==> src/rtl/rr_arbiter8_pkg.sv <==
// rtl/rr_arbiter8_pkg.sv - shared widths, state encoding and helpers for the 8-way arbiter
package rr_arbiter8_pkg;

  localparam int N_REQ = 8;
  localparam int ID_W  = 3;
  localparam int CNT_W = 5;

  typedef enum logic [1:0] {
    IDLE  = 2'd0,
    GRANT = 2'd1,
    GAP   = 2'd2
  } arb_state_t;

  function automatic logic [N_REQ-1:0] id2onehot(input logic [ID_W-1:0] id);
    logic [N_REQ-1:0] one;
    one = {{(N_REQ-1){1'b0}}, 1'b1};
    return one << id;
  endfunction

  function automatic logic [ID_W:0] id2num(input logic [ID_W-1:0] id);
    return {1'b0, id} + {{ID_W{1'b0}}, 1'b1};
  endfunction

endpackage

==> src/rtl/rr_pick.sv <==
// rtl/rr_pick.sv - round-robin winner select: rotate requests by ptr, then priority-encode
module rr_pick
  import rr_arbiter8_pkg::*;
(
  input  logic [N_REQ-1:0] req,
  input  logic [ID_W-1:0]  ptr,
  output logic             found,
  output logic [ID_W-1:0]  id
);

  logic [N_REQ-1:0] rot;
  logic [ID_W-1:0]  off;

  // rot[0] is the requester at ptr, rot[7] the one just before it
  always_comb begin
    rot = '0;
    for (int i = 0; i < N_REQ; i++) begin
      rot[i] = req[ID_W'(i) + ptr];
    end
  end

  always_comb begin
    found = 1'b0;
    off   = '0;
    for (int i = N_REQ - 1; i >= 0; i--) begin
      if (rot[i]) begin
        found = 1'b1;
        off   = ID_W'(i);
      end
    end
  end

  assign id = off + ptr;

endmodule

==> src/rtl/rr_arbiter8.sv <==
// rtl/rr_arbiter8.sv - 8-way round-robin arbiter with hold limit and one-cycle turnaround gap
module rr_arbiter8
  import rr_arbiter8_pkg::*;
#(
  parameter int MAX_HOLD = 16
) (
  input  logic             clk,
  input  logic             rst_n,
  input  logic [N_REQ-1:0] req,
  output logic [N_REQ-1:0] gnt,
  output logic             gnt_valid,
  output logic [ID_W-1:0]  gnt_id,
  output logic [ID_W:0]    gnt_num,
  output logic             preempt
);

  localparam logic [CNT_W-1:0] HOLD_LIM = CNT_W'(MAX_HOLD);
  localparam logic [CNT_W-1:0] CNT_SAT  = {CNT_W{1'b1}};
  localparam logic [CNT_W-1:0] CNT_ONE  = {{(CNT_W-1){1'b0}}, 1'b1};
  localparam logic [ID_W-1:0]  ID_ONE   = {{(ID_W-1){1'b0}}, 1'b1};

  arb_state_t       state;
  logic [ID_W-1:0]  ptr;
  logic [CNT_W-1:0] cnt;
  logic             pick_found;
  logic [ID_W-1:0]  pick_id;

  rr_pick u_pick (
    .req   (req),
    .ptr   (ptr),
    .found (pick_found),
    .id    (pick_id)
  );

  always_ff @(posedge clk or negedge rst_n) begin
    if (!rst_n) begin
      state     <= IDLE;
      ptr       <= '0;
      cnt       <= '0;
      gnt       <= '0;
      gnt_valid <= 1'b0;
      gnt_id    <= '0;
      gnt_num   <= '0;
      preempt   <= 1'b0;
    end else begin
      preempt <= 1'b0;
      case (state)
        IDLE, GAP: begin
          if (pick_found) begin
            state     <= GRANT;
            cnt       <= CNT_ONE;
            gnt       <= id2onehot(pick_id);
            gnt_valid <= 1'b1;
            gnt_id    <= pick_id;
            gnt_num   <= id2num(pick_id);
          end else begin
            state     <= IDLE;
            cnt       <= '0;
            gnt       <= '0;
            gnt_valid <= 1'b0;
            gnt_id    <= '0;
            gnt_num   <= '0;
          end
        end
        GRANT: begin
          // a voluntary drop wins over the hold limit when both land on the same edge
          if (!req[gnt_id] || (MAX_HOLD != 0 && cnt == HOLD_LIM)) begin
            state     <= GAP;
            ptr       <= gnt_id + ID_ONE;
            preempt   <= req[gnt_id];
            cnt       <= '0;
            gnt       <= '0;
            gnt_valid <= 1'b0;
            gnt_id    <= '0;
            gnt_num   <= '0;
          end else if (cnt != CNT_SAT) begin
            cnt <= cnt + CNT_ONE;
          end
        end
        default: begin
          state     <= IDLE;
          cnt       <= '0;
          gnt       <= '0;
          gnt_valid <= 1'b0;
          gnt_id    <= '0;
          gnt_num   <= '0;
        end
      endcase
    end
  end

endmodule

==> config.mk <==
export PLATFORM = ihp-sg13g2
export DESIGN_NAME = rr_arbiter8
export DESIGN_NICKNAME = d
export VERILOG_FILES = /design/src/rtl/rr_arbiter8_pkg.sv /design/src/rtl/rr_pick.sv /design/src/rtl/rr_arbiter8.sv
export SDC_FILE = /design/constraint.sdc
export NUM_CORES = 1
export LEC_CHECK = 0
export ABC_CLOCK_PERIOD_IN_PS = 4300
export BUFFER_PORTS_ARGS = -buffer_cell sg13g2_buf_1
export CAP_MARGIN = 10
export CORE_AREA = 18 18 109 103
export CTS_CLUSTER_DIAMETER = 120
export DETAILED_ROUTE_END_ITERATION = 7
export DIE_AREA = 0 0 127 121
export GPL_TIMING_DRIVEN = 0
export PLACE_DENSITY = 0.76
export SLEW_MARGIN = 20
export SYNTH_ARGS = -nofsm -noshare
export SYNTH_HDL_FRONTEND = slang
export SYNTH_SLANG_ARGS = --single-unit
export TNS_END_PERCENT = 5
==> constraint.sdc <==
create_clock -name clk -period 4.3 [get_ports clk]
set_clock_uncertainty 0.05 [all_clocks]
set_input_delay 0.43 -clock clk [delete_from_list [all_inputs] [get_ports clk]]
set_output_delay 0.43 -clock clk [all_outputs]
set_load 0.005 [all_outputs]
==> qor.csv, run 1 <==
stage,metric,value,unit
floorplanning,core area,0.00754,mm2
sta,fmax,386,MHz
floorplanning,Initial Util,0.434,
clock_tree,Post-CTS Setup Inserts,0,
cells_and_area,area growth from synthesis to layout,11.6,%
clock_tree,Post-CTS Hold Buffers,0,
worst_setup_path,Setup crit end kind,flip-flop,
route,ANT nets after route,0,
cells_and_area,Antenna Cells,0,
floorplanning,die height,121,um
global_route,Overall Global Routing Usage,0.0601,
floorplanning,count of boundary I/O pins,27,
sta,Slew @ Worst Pin,0.384,ns
route,DR WL Metal4,196,um
sta,period utilization,0.603,
power_and_ir_drop,LEAKAGE,259,nW
power_and_ir_drop,Flop pwr share,0.378,
logic_synthesis,Cell variety after synth,30,
sta,"Setup violations, final",0,
route,post-DR vias/cell,6.76,
logic_synthesis,leading area contributor after synthesis,dfrbpq_1,
route,Pre-antenna DRT Iters,4,
clock_tree,total CTS buffers,5,
global_route,largest net degree at the start of global routing,9,
logic_synthesis,cell area after synthesis,0.00327,mm2
run,max-cap check violation count,0,
power_and_ir_drop,Sw Share,0.342,
worst_setup_path,Crit Path Category,reg2reg,
route,1st-iter DRT viols,166,
sta,Slew headroom,0.847,
logic_synthesis,Post-Syn Nets,197,
logic_synthesis,yosys warns,1,
placed_design,RD Place Congestion,0.458,
placed_design,Port Buffers,25,
logic_synthesis,area fraction of the dominant cell type after synthesis,0.374,
sta,RSZ-0062 raised after global routing,no,
global_route,number of global-route vias before repair,1642,
sta,final slew viol count,0,
logic_synthesis,"top cells by area, synth","dfrbpq_1 37%, mux4_1 16%, o21ai_1 6.4%",
global_route,wire length of the first global-routing pass,10.4,mm
route,vias,1588,
global_route,antenna violations before repair,0,
global_route,gr ovfl total,0,
floorplanning,die area,0.0154,mm2
worst_setup_path,Crit path arrival time,2.62,ns
power_and_ir_drop,VDD IR max,3.81,mV
clock_tree,# resized after CTS,0,
floorplanning,standard-cell rows,22,
floorplanning,die width,127,um
clock_tree,Worst-Skew Late Latency,0.19,ns
clock_tree,Max Root-Sink Buffers,2,
cells_and_area,Finished Layout Cells,235,
run_status,run status,"finished, final reports clean",
placed_design,dpl cells,227,
route,DR DRC count,0,
clock_tree,root buf cell,buf_4,
clock_tree,"Clk pin slew, worst setup/hold paths",0.05,ns
route,Metal3 WL,2.78,mm
route,Wirelength per Cell,26.8,um
sta,max-fanout violation count,0,
logic_synthesis,Post-Synthesis Cells,187,
power_and_ir_drop,switching power,0.429,mW
power_and_ir_drop,Int Pwr,0.825,mW
placed_design,placed wire-length estimate,4.87,mm
worst_setup_path,CP max FO,8,
clock_tree,H-tree Lvls,2,
route,drt total wl,6.30,mm
route,Metal2 WL,3.33,mm
clock_tree,CTS tree,done,
clock_tree,CTS Sinks,25,
power_and_ir_drop,Design Power,1.25,mW
worst_setup_path,Critical Path RT,4.32,ns
floorplanning,Tapcells,0,
logic_synthesis,Mapped Avg Cell Area,17.5,um2
sta,Tmin final,2.59,ns
worst_setup_path,CP Launch Type,flip-flop,
sta,setup tns final,0,ns
power_and_ir_drop,Pwr Density,344,mW/mm2
sta,"Hold Vio Cnt, Final",0,
power_and_ir_drop,Combinational Power Share,0.546,
power_and_ir_drop,power share of the clock group,0.076,
min_path,Hold Crit Class,reg2reg,
logic_synthesis,"flops & latches, synth",25,
logic_synthesis,"Seq/Total Area, Yosys",0.374,
cells_and_area,Final nets,244,
cells_and_area,fraction of layout cells with a size suffix above 1,0.0638,
per-stage QoR:
step	util	instance area, um2	hold WS (ns)	worst slack (ns)
after floorplan	-	3270	0.220	2.35
after global placement	0.458	3450	0.223	2.06
after detailed placement	0.472	3560	0.225	1.75
after CTS	0.484	3650	0.239	1.72
after global routing	0.484	3650	0.251	1.50
final	0.484	3650	0.232	1.71
cells in the final DEF (no fill, tap or decap):
cell type   n
buf_1      45
dfrbpq_1   25
nand2_1    24
o21ai_1    23
mux4_1     14
mux2_1     11
nor2_1     10
inv_1       8
a21oi_1     8
nor2b_1     6
and2_1      6
nand2b_1    6
xnor2_1     6
xor2_1      5
buf_4       5
nor4_1      4
or2_1       3
nand4_1     3
buf_8       3
buf_2       3
nand3_1     3
nor3_1      2
and3_1      2
a21o_1      2
nand3b_1    2
inv_2       1
a221oi_1    1
nor3_2      1
a21oi_2     1
nor2b_2     1
a22oi_1     1
registers in the layout (all words and copies together) (netlist names):
signal / cells
cnt: 5
gnt: 8
gnt_id: 3
gnt_num: 3
preempt: 1
ptr: 3
state: 2
worst max-delay path: stages (launching register included):
cell,delay [ns]
dfrbpq_1,0.21
buf_8,0.09
buf_8,0.07
buf_1,0.28
buf_8,0.16
buf_1,0.22
mux4_1,0.32
nor4_1,0.27
nor3_2,0.10
xnor2_1,0.32
xor2_1,0.27
o21ai_1,0.10
synthesized netlist by cell type (all sizes together):
| master | n |
|---|---|
| dfrbpq | 25 |
| nand2 | 24 |
| o21ai | 23 |
| mux4 | 14 |
| buf | 11 |
| mux2 | 11 |
| nor2 | 10 |
| a21oi | 9 |
| nor2b | 7 |
| and2 | 6 |
| inv | 6 |
| nand2b | 6 |
| xnor2 | 6 |
| xor2 | 5 |
| nor4 | 4 |
| nand3 | 3 |
| nand4 | 3 |
| nor3 | 3 |
| or2 | 3 |
| a21o | 2 |
| and3 | 2 |
| nand3b | 2 |
| a221oi | 1 |
| a22oi | 1 |
power by group through the flow:
stage | logic [mW] | registers (mW) | clock network, mW
after floorplan | 0.529 | 0.471 | 0
after global placement | 0.651 | 0.479 | 0
after detailed placement | 0.675 | 0.480 | 0
after CTS | 0.682 | 0.475 | 0.0980
after global routing | 0.755 | 0.481 | 0.107
final | 0.685 | 0.474 | 0.0956
layer usage:
metal | up-vias | share of wire | global-route usage
Metal1 | 799 | - | -
Metal2 | 752 | 0.53 | 0.160
Metal3 | 37 | 0.44 | 0.0896
Metal4 | 0 | 0.031 | 0
Metal5 | - | 0 | 0
kinds of logic after synthesis:
family	share of synthesized area
buffers and inverters	0.0516
DFF	0.374
and+or+nand+nor	0.195
AOI/OAI and AO/OA	0.106
muxes	0.224
xor gates and xnor gates	0.0488
final cells by class:
class | count | area, um2
fillers | 442 | 3890
multi-input cells | 145 | 1880
flip-flops and latches | 25 | 1220
repair buffers | 40 | 290
plain buffers | 11 | 134
clock buffers | 5 | 72.6
inverters | 6 | 34.5
clock inverters | 3 | 16.3
final timing paths:
| kind | slack, ns | to | depth (start not counted) | startpoint |
|---|---|---|---|---|
| max | 1.71 | gnt[2]$_DFFE_PN0P_ | 11 | ptr[1]$_DFFE_PN0P_ |
| min | 0.23 | gnt[3]$_DFFE_PN0P_ | 2 | gnt[3]$_DFFE_PN0P_ |
| max reg2reg | 1.71 | gnt[2]$_DFFE_PN0P_ | 11 | ptr[1]$_DFFE_PN0P_ |
| min reg2reg | 0.23 | gnt[3]$_DFFE_PN0P_ | 2 | gnt[3]$_DFFE_PN0P_ |
| max in group asynchronous | 3.44 | ptr[1]$_DFFE_PN0P_ | 3 | rst_n |
| min in group asynchronous | 0.62 | gnt[6]$_DFFE_PN0P_ | 3 | rst_n |
Note: power is estimated with default switching activity, not from simulation.
==> inputs of run 2 (changes only) <==
--- a/config.mk
+++ b/config.mk
@@ -5,7 +5,7 @@
 export SDC_FILE = /design/constraint.sdc
 export NUM_CORES = 1
 export LEC_CHECK = 0
-export ABC_CLOCK_PERIOD_IN_PS = 4300
+export ABC_CLOCK_PERIOD_IN_PS = 2200
 export BUFFER_PORTS_ARGS = -buffer_cell sg13g2_buf_1
 export CAP_MARGIN = 10
 export CORE_AREA = 18 18 109 103
@@ -13,7 +13,7 @@
 export DETAILED_ROUTE_END_ITERATION = 7
 export DIE_AREA = 0 0 127 121
 export GPL_TIMING_DRIVEN = 0
-export PLACE_DENSITY = 0.76
+export PLACE_DENSITY = 0.78
 export SLEW_MARGIN = 20
 export SYNTH_ARGS = -nofsm -noshare
 export SYNTH_HDL_FRONTEND = slang
==> constraint.sdc (replaced) <==
create_clock -name clk -period 2.2 [get_ports clk]
set_clock_uncertainty 0.05 [all_clocks]
set_input_delay 0.22 -clock clk [delete_from_list [all_inputs] [get_ports clk]]
set_output_delay 0.22 -clock clk [all_outputs]
set_load 0.005 [all_outputs]
==> run 2 against run 1 <==
- first-iteration DRC count shrank 54%
- global-route usage shrank 0.31 points
- worst setup slack lost 1.6 ns
- largest cell class unchanged
==> qor.csv, run 2 (synthesized netlist as in run 1, its figures left out) <==
stage,metric,value,unit,change
min_path,hold worst-path end,gnt[3]$_DFFE_PN0P_,,unchanged
route,highest routed layer,Metal4,,unchanged
placed_design,dpl cells,226,,was 227
placed_design,dpl ws,-0.314,ns,was 1.75 ns
clock_tree,CTS Sinks,25,,unchanged
global_route,Overall Global Routing Usage,0.0570,,was 0.0601
cells_and_area,Final nets,255,,was 244
sta,"Setup violations, final",0,,unchanged
floorplanning,standard-cell rows,22,,unchanged
route,ANT nets after route,0,,unchanged
worst_setup_path,Crit path arrival time,2.09,ns,was 2.62 ns
route,drt total wl,6.24,mm,was 6.30 mm
floorplanning,core area,0.00754,mm2,unchanged
cells_and_area,most frequent cells in the layout,"50 x buf_1, 25 x dfrbpq_1, 24 x nand2_1, 23 x o21ai_1, 14 x mux4_1",,"was 45 x buf_1, 25 x dfrbpq_1, 24 x nand2_1, 23 x o21ai_1, 14 x mux4_1"
sta,Slew headroom,0.887,,was 0.847
power_and_ir_drop,switching power,0.864,mW,was 0.429 mW
clock_tree,H-tree Lvls,2,,unchanged
route,DR WL Metal4,169,um,was 196 um
global_route,antenna violations before repair,0,,unchanged
sta,fmax,482,MHz,was 386 MHz
power_and_ir_drop,Pwr Density,678,mW/mm2,was 344 mW/mm2
route,Metal2 WL,3.19,mm,was 3.33 mm
cells_and_area,"commonest non-fill, non-tap cell in the layout",buf_1,,unchanged
clock_tree,root buf cell,buf_4,,unchanged
floorplanning,die width,127,um,unchanged
min_path,hold path depth,2,,unchanged
worst_setup_path,CP max FO,8,,unchanged
worst_setup_path,Crit Path Category,reg2reg,,unchanged
power_and_ir_drop,Combinational Power Share,0.564,,was 0.546
global_route,gr ovfl total,0,,unchanged
worst_setup_path,worst r2r path cells,14,,was 11
sta,setup tns final,0,ns,unchanged
worst_setup_path,CP peak stage delay,0.27,ns,was 0.32 ns
global_route,wire length of the first global-routing pass,9.82,mm,was 10.4 mm
worst_setup_path,Critical Path RT,2.22,ns,was 4.32 ns
route,vias,1566,,was 1588
route,1st-iter DRT viols,77,,was 166
clock_tree,total CTS buffers,5,,unchanged
clock_tree,Post-CTS Hold Buffers,0,,unchanged
worst_setup_path,FF-to-FF End,gnt_num[2]$_DFFE_PN0P_,,was gnt[2]$_DFFE_PN0P_
floorplanning,count of boundary I/O pins,27,,unchanged
worst_setup_path,worst r2r src,ptr[1]$_DFFE_PN0P_,,unchanged
worst_setup_path,Setup crit end kind,flip-flop,,unchanged
sta,period utilization,0.943,,was 0.603
route,post-DR vias/cell,6.37,,was 6.76
route,DR DRC count,0,,unchanged
power_and_ir_drop,Sw Share,0.338,,was 0.342
cells_and_area,Antenna Cells,0,,unchanged
clock_tree,CTS tree,done,,unchanged
sta,final slew viol count,0,,unchanged
power_and_ir_drop,Flop pwr share,0.363,,was 0.378
power_and_ir_drop,Design Power,2.55,mW,was 1.25 mW
sta,Setup WS post-layout,0.126,ns,was 1.71 ns
placed_design,Port Buffers,25,,unchanged
cells_and_area,Register Area,0.00122,mm2,unchanged
route,Pre-antenna DRT Iters,5,,was 4
sta,max-fanout violation count,0,,unchanged
placed_design,placed wire-length estimate,4.62,mm,was 4.87 mm
sta,"Hold Vio Cnt, Final",0,,unchanged
clock_tree,Max Root-Sink Buffers,2,,unchanged
run,max-cap check violation count,0,,unchanged
min_path,Hold Crit Class,reg2reg,,unchanged
cells_and_area,top flop regs,"gnt x8, cnt x5",,unchanged
worst_setup_path,r2r setup slk,0.13,ns,was 1.71 ns
route,Metal3 WL,2.88,mm,was 2.78 mm
cells_and_area,Finished Layout Cells,246,,was 235
cells_and_area,fraction of layout cells with a size suffix above 1,0.0976,,was 0.0638
sta,RSZ-0062 raised after global routing,no,,unchanged
worst_setup_path,"critical path, cell by cell","buf_8, buf_8, buf_4, buf_8, buf_4, mux4_1, nor2_1, o21ai_1, a21oi_2, xnor2_1, buf_1, o21ai_1, xor2_1, o21ai_1",,"was buf_8, buf_8, buf_1, buf_8, buf_1, mux4_1, nor4_1, nor3_2, xnor2_1, xor2_1, o21ai_1"
floorplanning,Tapcells,0,,unchanged
cells_and_area,max reg flops,8,,unchanged
global_route,number of global-route vias before repair,1568,,was 1642
cells_and_area,Top reg by flops,gnt,,unchanged
power_and_ir_drop,VDD IR max,6.02,mV,was 3.81 mV
run_status,run status,"finished, final reports clean",,unchanged
clock_tree,Worst-Skew Late Latency,0.19,ns,about the same
power_and_ir_drop,power share of the clock group,0.074,,was 0.076
sta,Tmin final,2.07,ns,was 2.59 ns
floorplanning,die height,121,um,unchanged
floorplanning,die area,0.0154,mm2,unchanged
clock_tree,"Clk pin slew, worst setup/hold paths",0.05,ns,about the same
worst_setup_path,CP Launch Type,flip-flop,,unchanged
sta,Slew @ Worst Pin,0.283,ns,was 0.384 ns
floorplanning,Initial Util,0.434,,unchanged
cells_and_area,footprint of the multi-input gates,0.00189,mm2,was 0.00188 mm2
min_path,Hold Path Origin,gnt[3]$_DFFE_PN0P_,,unchanged
placed_design,RD Place Congestion,0.506,,was 0.458
cells_and_area,fill count,422,,was 442
worst_setup_path,critical path's slowest cell,mux4_1,,unchanged
global_route,largest net degree at the start of global routing,9,,unchanged
power_and_ir_drop,LEAKAGE,258,nW,was 259 nW
cells_and_area,area growth from synthesis to layout,15.2,%,was 11.6%
route,Wirelength per Cell,25.4,um,was 26.8 um
power_and_ir_drop,Int Pwr,1.69,mW,was 0.825 mW
[run 2: worst max-delay path by stage]
stage,from,to,depth (start not counted)
global placement,ptr[2]$_DFFE_PN0P_,gnt[6]$_DFFE_PN0P_,9
detailed placement,ptr[1]$_DFFE_PN0P_,gnt[1]$_DFFE_PN0P_,11
global route,ptr[1]$_DFFE_PN0P_,gnt[7]$_DFFE_PN0P_,14
CTS,ptr[1]$_DFFE_PN0P_,gnt[6]$_DFFE_PN0P_,13
floorplan,ptr[1]$_DFFE_PN0P_,gnt[2]$_DFFE_PN0P_,10
finish,ptr[1]$_DFFE_PN0P_,gnt_num[2]$_DFFE_PN0P_,14
[run 2: per-stage QoR]
step	cell area, um2	util	hold WS [ns]
after global placement	3450	0.458	0.223
final	3770	0.500	0.239
after global routing	3770	0.500	0.255
after CTS	3690	0.488	0.241
after floorplan	3270	-	0.220
after detailed placement	3550	0.471	0.225
[run 2: critical path, delay by kind of cell (launching register included)]
family                 cells  cell delay (ns)
AND/OR/NAND/NOR            1             0.08
XOR/XNOR                   2             0.31
flip-flops                 1             0.19
buffers and inverters      6             0.66
AO/OA/AOI/OAI              4             0.38
multiplexers               1             0.27
[run 2: layout make-up]
cell class	count	share of cell area
Buffer	11	0.0356
Clock buffer	5	0.0193
Clock inverter	3	0.00433
Inverter	6	0.00963
Multi-Input combinational cell	145	0.502
Sequential cell	25	0.325
Timing Repair Buffer	51	0.104
[run 2: metal layers]
metal / vias up / GRT usage
Metal1: 824 / -
Metal2: 708 / 0.143
Metal3: 34 / 0.0915
Metal4: 0 / 0
Metal5: - / 0
[run 2: repair_timing]
item | in CTS | in global routing
resized for setup | 4 | 5
endpoints found under the setup margin | 15 | 13
setup buffers | 4 | 8
pin swaps | 3 | 3
[run 2: power groups by stage]
stage          clock network, mW  registers (mW)  logic (mW)
2_1_floorplan                  0           0.920        1.03
3_3_place_gp                   0           0.935        1.27
3_5_place_dp                   0           0.936        1.31
4_1_cts                    0.193           0.928        1.35
5_1_grt                    0.212           0.940        1.57
6_report                   0.188           0.926        1.44
==> inputs of run 3 (changes only) <==
--- a/config.mk
+++ b/config.mk
@@ -5,7 +5,7 @@
 export SDC_FILE = /design/constraint.sdc
 export NUM_CORES = 1
 export LEC_CHECK = 0
-export ABC_CLOCK_PERIOD_IN_PS = 2200
+export ABC_CLOCK_PERIOD_IN_PS = 2400
 export BUFFER_PORTS_ARGS = -buffer_cell sg13g2_buf_1
 export CAP_MARGIN = 10
 export CORE_AREA = 18 18 109 103
@@ -13,7 +13,7 @@
 export DETAILED_ROUTE_END_ITERATION = 7
 export DIE_AREA = 0 0 127 121
 export GPL_TIMING_DRIVEN = 0
-export PLACE_DENSITY = 0.78
+export PLACE_DENSITY = 0.76
 export SLEW_MARGIN = 20
 export SYNTH_ARGS = -nofsm -noshare
 export SYNTH_HDL_FRONTEND = slang
==> constraint.sdc (replaced) <==
create_clock -name clk -period 2.4 [get_ports clk]
set_clock_uncertainty 0.05 [all_clocks]
set_input_delay 0.24 -clock clk [delete_from_list [all_inputs] [get_ports clk]]
set_output_delay 0.24 -clock clk [all_outputs]
set_load 0.005 [all_outputs]
==> run 3 against run 2 <==
- routed wire length is 5.2% higher
- design area stayed put
- sequential share of layout area stayed put
- clock power is 9% lower
- core utilization stayed put
- fmax is 7.9% lower
- die area stayed put
- non-clock buffer count stayed put
- total power is 7.7% lower
- cell count stayed put
- via count is 4.0% higher
- sequential power is 8.3% lower
- critical path type unchanged
- critical endpoint is now gnt[7]$_DFFE_PN0P_
- largest power group unchanged
==> qor.csv, run 3 (synthesized netlist as in run 1, its figures left out) <==
stage,metric,value,unit,change
clock_tree,CTS Sinks,25,,unchanged
route,1st-iter DRT viols,141,,was 77
worst_setup_path,Crit Path Category,reg2reg,,unchanged
global_route,gr ovfl total,0,,unchanged
route,Wirelength per Cell,26.7,um,was 25.4 um
worst_setup_path,Critical Path RT,2.41,ns,was 2.22 ns
global_route,Overall Global Routing Usage,0.0606,,was 0.0570
route,vias,1628,,was 1566
worst_setup_path,FF-to-FF End,gnt[7]$_DFFE_PN0P_,,was gnt_num[2]$_DFFE_PN0P_
floorplanning,standard-cell rows,22,,unchanged
worst_setup_path,Setup crit end kind,flip-flop,,unchanged
run,max-cap check violation count,0,,unchanged
clock_tree,root buf cell,buf_4,,unchanged
sta,"Hold Vio Cnt, Final",0,,unchanged
floorplanning,die width,127,um,unchanged
cells_and_area,max reg flops,8,,unchanged
route,ANT nets after route,0,,unchanged
placed_design,dpl cells,227,,was 226
route,Pre-antenna DRT Iters,4,,was 5
clock_tree,CTS tree,done,,unchanged
run_status,run status,"finished, final reports clean",,unchanged
global_route,largest net degree at the start of global routing,9,,unchanged
cells_and_area,Antenna Cells,0,,unchanged
floorplanning,count of boundary I/O pins,27,,unchanged
cells_and_area,area growth from synthesis to layout,15.2,%,unchanged
cells_and_area,Final nets,255,,unchanged
worst_setup_path,CP max FO,8,,unchanged
sta,Slew headroom,0.867,,was 0.887
route,post-DR vias/cell,6.62,,was 6.37
floorplanning,die area,0.0154,mm2,unchanged
sta,Setup WS post-layout,0.149,ns,was 0.126 ns
cells_and_area,most frequent cells in the layout,"52 x buf_1, 25 x dfrbpq_1, 24 x nand2_1, 23 x o21ai_1, 14 x mux4_1",,"was 50 x buf_1, 25 x dfrbpq_1, 24 x nand2_1, 23 x o21ai_1, 14 x mux4_1"
worst_setup_path,worst r2r path cells,14,,unchanged
sta,period utilization,0.938,,was 0.943
global_route,antenna violations before repair,0,,unchanged
min_path,Hold Path Origin,gnt[3]$_DFFE_PN0P_,,unchanged
cells_and_area,"commonest non-fill, non-tap cell in the layout",buf_1,,unchanged
worst_setup_path,Crit path arrival time,2.26,ns,was 2.09 ns
cells_and_area,Register Area,0.00122,mm2,unchanged
worst_setup_path,Critical Path End,gnt[7]$_DFFE_PN0P_,,was gnt_num[2]$_DFFE_PN0P_
placed_design,RD Place Congestion,0.458,,was 0.506
sta,"Setup violations, final",0,,unchanged
cells_and_area,fill count,435,,was 422
clock_tree,Post-CTS Hold Buffers,0,,unchanged
placed_design,dpl ws,-0.152,ns,was -0.314 ns
worst_setup_path,CP Launch Type,flip-flop,,unchanged
cells_and_area,fraction of layout cells with a size suffix above 1,0.0813,,was 0.0976
sta,final slew viol count,0,,unchanged
cells_and_area,top flop regs,"gnt x8, cnt x5",,unchanged
global_route,wire length of the first global-routing pass,10.5,mm,was 9.82 mm
sta,Tmin final,2.25,ns,was 2.07 ns
floorplanning,Initial Util,0.434,,unchanged
route,DR DRC count,0,,unchanged
power_and_ir_drop,VDD IR max,12.2,mV,was 6.02 mV
power_and_ir_drop,LEAKAGE,254,nW,was 258 nW
cells_and_area,footprint of the multi-input gates,0.00189,mm2,about the same
sta,fmax,444,MHz,was 482 MHz
placed_design,Port Buffers,25,,unchanged
floorplanning,core area,0.00754,mm2,unchanged
worst_setup_path,CP startpoint,ptr[1]$_DFFE_PN0P_,,unchanged
clock_tree,Worst-Skew Late Latency,0.19,ns,about the same
global_route,number of global-route vias before repair,1657,,was 1568
worst_setup_path,worst r2r src,ptr[1]$_DFFE_PN0P_,,unchanged
floorplanning,die height,121,um,unchanged
sta,Slew @ Worst Pin,0.334,ns,was 0.283 ns
placed_design,placed wire-length estimate,4.87,mm,was 4.62 mm
floorplanning,Tapcells,0,,unchanged
clock_tree,"Clk pin slew, worst setup/hold paths",0.05,ns,about the same
worst_setup_path,r2r setup slk,0.15,ns,was 0.13 ns
clock_tree,H-tree Lvls,2,,unchanged
sta,max-fanout violation count,0,,unchanged
power_and_ir_drop,Pwr Density,625,mW/mm2,was 678 mW/mm2
clock_tree,total CTS buffers,5,,unchanged
route,drt total wl,6.57,mm,was 6.24 mm
clock_tree,Max Root-Sink Buffers,2,,unchanged
cells_and_area,Top reg by flops,gnt,,unchanged
min_path,Hold Crit Class,reg2reg,,unchanged
cells_and_area,Finished Layout Cells,246,,unchanged
-- run 3: cell count changes in the layout (fill, tap and decap cells not counted) --
cell     previous run  this run
buf_1              50        52
buf_2               7         5
buf_4               7         6
buf_8               3         4
inv_1               7         8
inv_2               2         1
nor2b_1             5         6
nor2b_2             2         1
-- run 3: per-stage QoR --
stage	setup TNS [ns]	instance area [um2]	total power [mW]	hold WS [ns]	utilization
after floorplan	0	3270	1.79	0.220	-
after global placement	0	3450	2.02	0.223	0.458
after detailed placement	-0.983	3560	2.07	0.225	0.472
after CTS	0	3700	2.29	0.239	0.490
after global routing	-0.0101	3770	2.51	0.251	0.500
final	0	3770	2.36	0.232	0.500
-- run 3: cell type report --
class	instances	area share
Buffer	11	0.0356
Clock buffer	5	0.0193
Clock inverter	3	0.00433
Inverter	6	0.00915
Multi-Input combinational cell	145	0.501
Sequential cell	25	0.325
Timing Repair Buffer	51	0.105
-- run 3: critical path, stage by stage (launching register included) --
cell	delay, ns
dfrbpq_1	0.21
buf_8	0.09
buf_8	0.07
buf_4	0.14
buf_8	0.10
buf_2	0.14
mux4_1	0.21
nor2b_1	0.10
o21ai_1	0.10
nand4_1	0.21
nand3_1	0.17
nor2b_1	0.17
nor2b_2	0.15
nand2b_1	0.09
o21ai_1	0.10
-- run 3: metal layers --
metal	wire length, um	global-route usage	share of wire	vias up
Metal1	-	-	-	820
Metal2	3410	0.162	0.52	754
Metal3	2820	0.0901	0.43	54
Metal4	333	0	0.051	0
Metal5	0	0	0	-
-- run 3: power by group --
part / switching, mW / total [mW] / internal [mW]
clock: 0.0905 / 0.171 / 0.0808
combinational: 0.647 / 1.34 / 0.688
sequential: 0.0702 / 0.849 / 0.779
total: 0.808 / 2.36 / 1.55
-- run 3: worst min-delay path by stage --
stage | to | depth (start not counted) | slack (ns)
floorplan | gnt_num[1]$_DFFE_PN0P_ | 2 | 0.22
global placement | gnt[1]$_DFFE_PN0P_ | 2 | 0.22
detailed placement | gnt_num[1]$_DFFE_PN0P_ | 2 | 0.23
CTS | gnt[3]$_DFFE_PN0P_ | 2 | 0.24
global route | gnt[3]$_DFFE_PN0P_ | 2 | 0.25
finish | gnt[3]$_DFFE_PN0P_ | 2 | 0.23
-- run 3: what timing repair did --
item,in CTS,in global routing
pin swaps,2,3
setup buffers,4,7
gates resized for setup,1,3
endpoints found under the setup margin,11,14
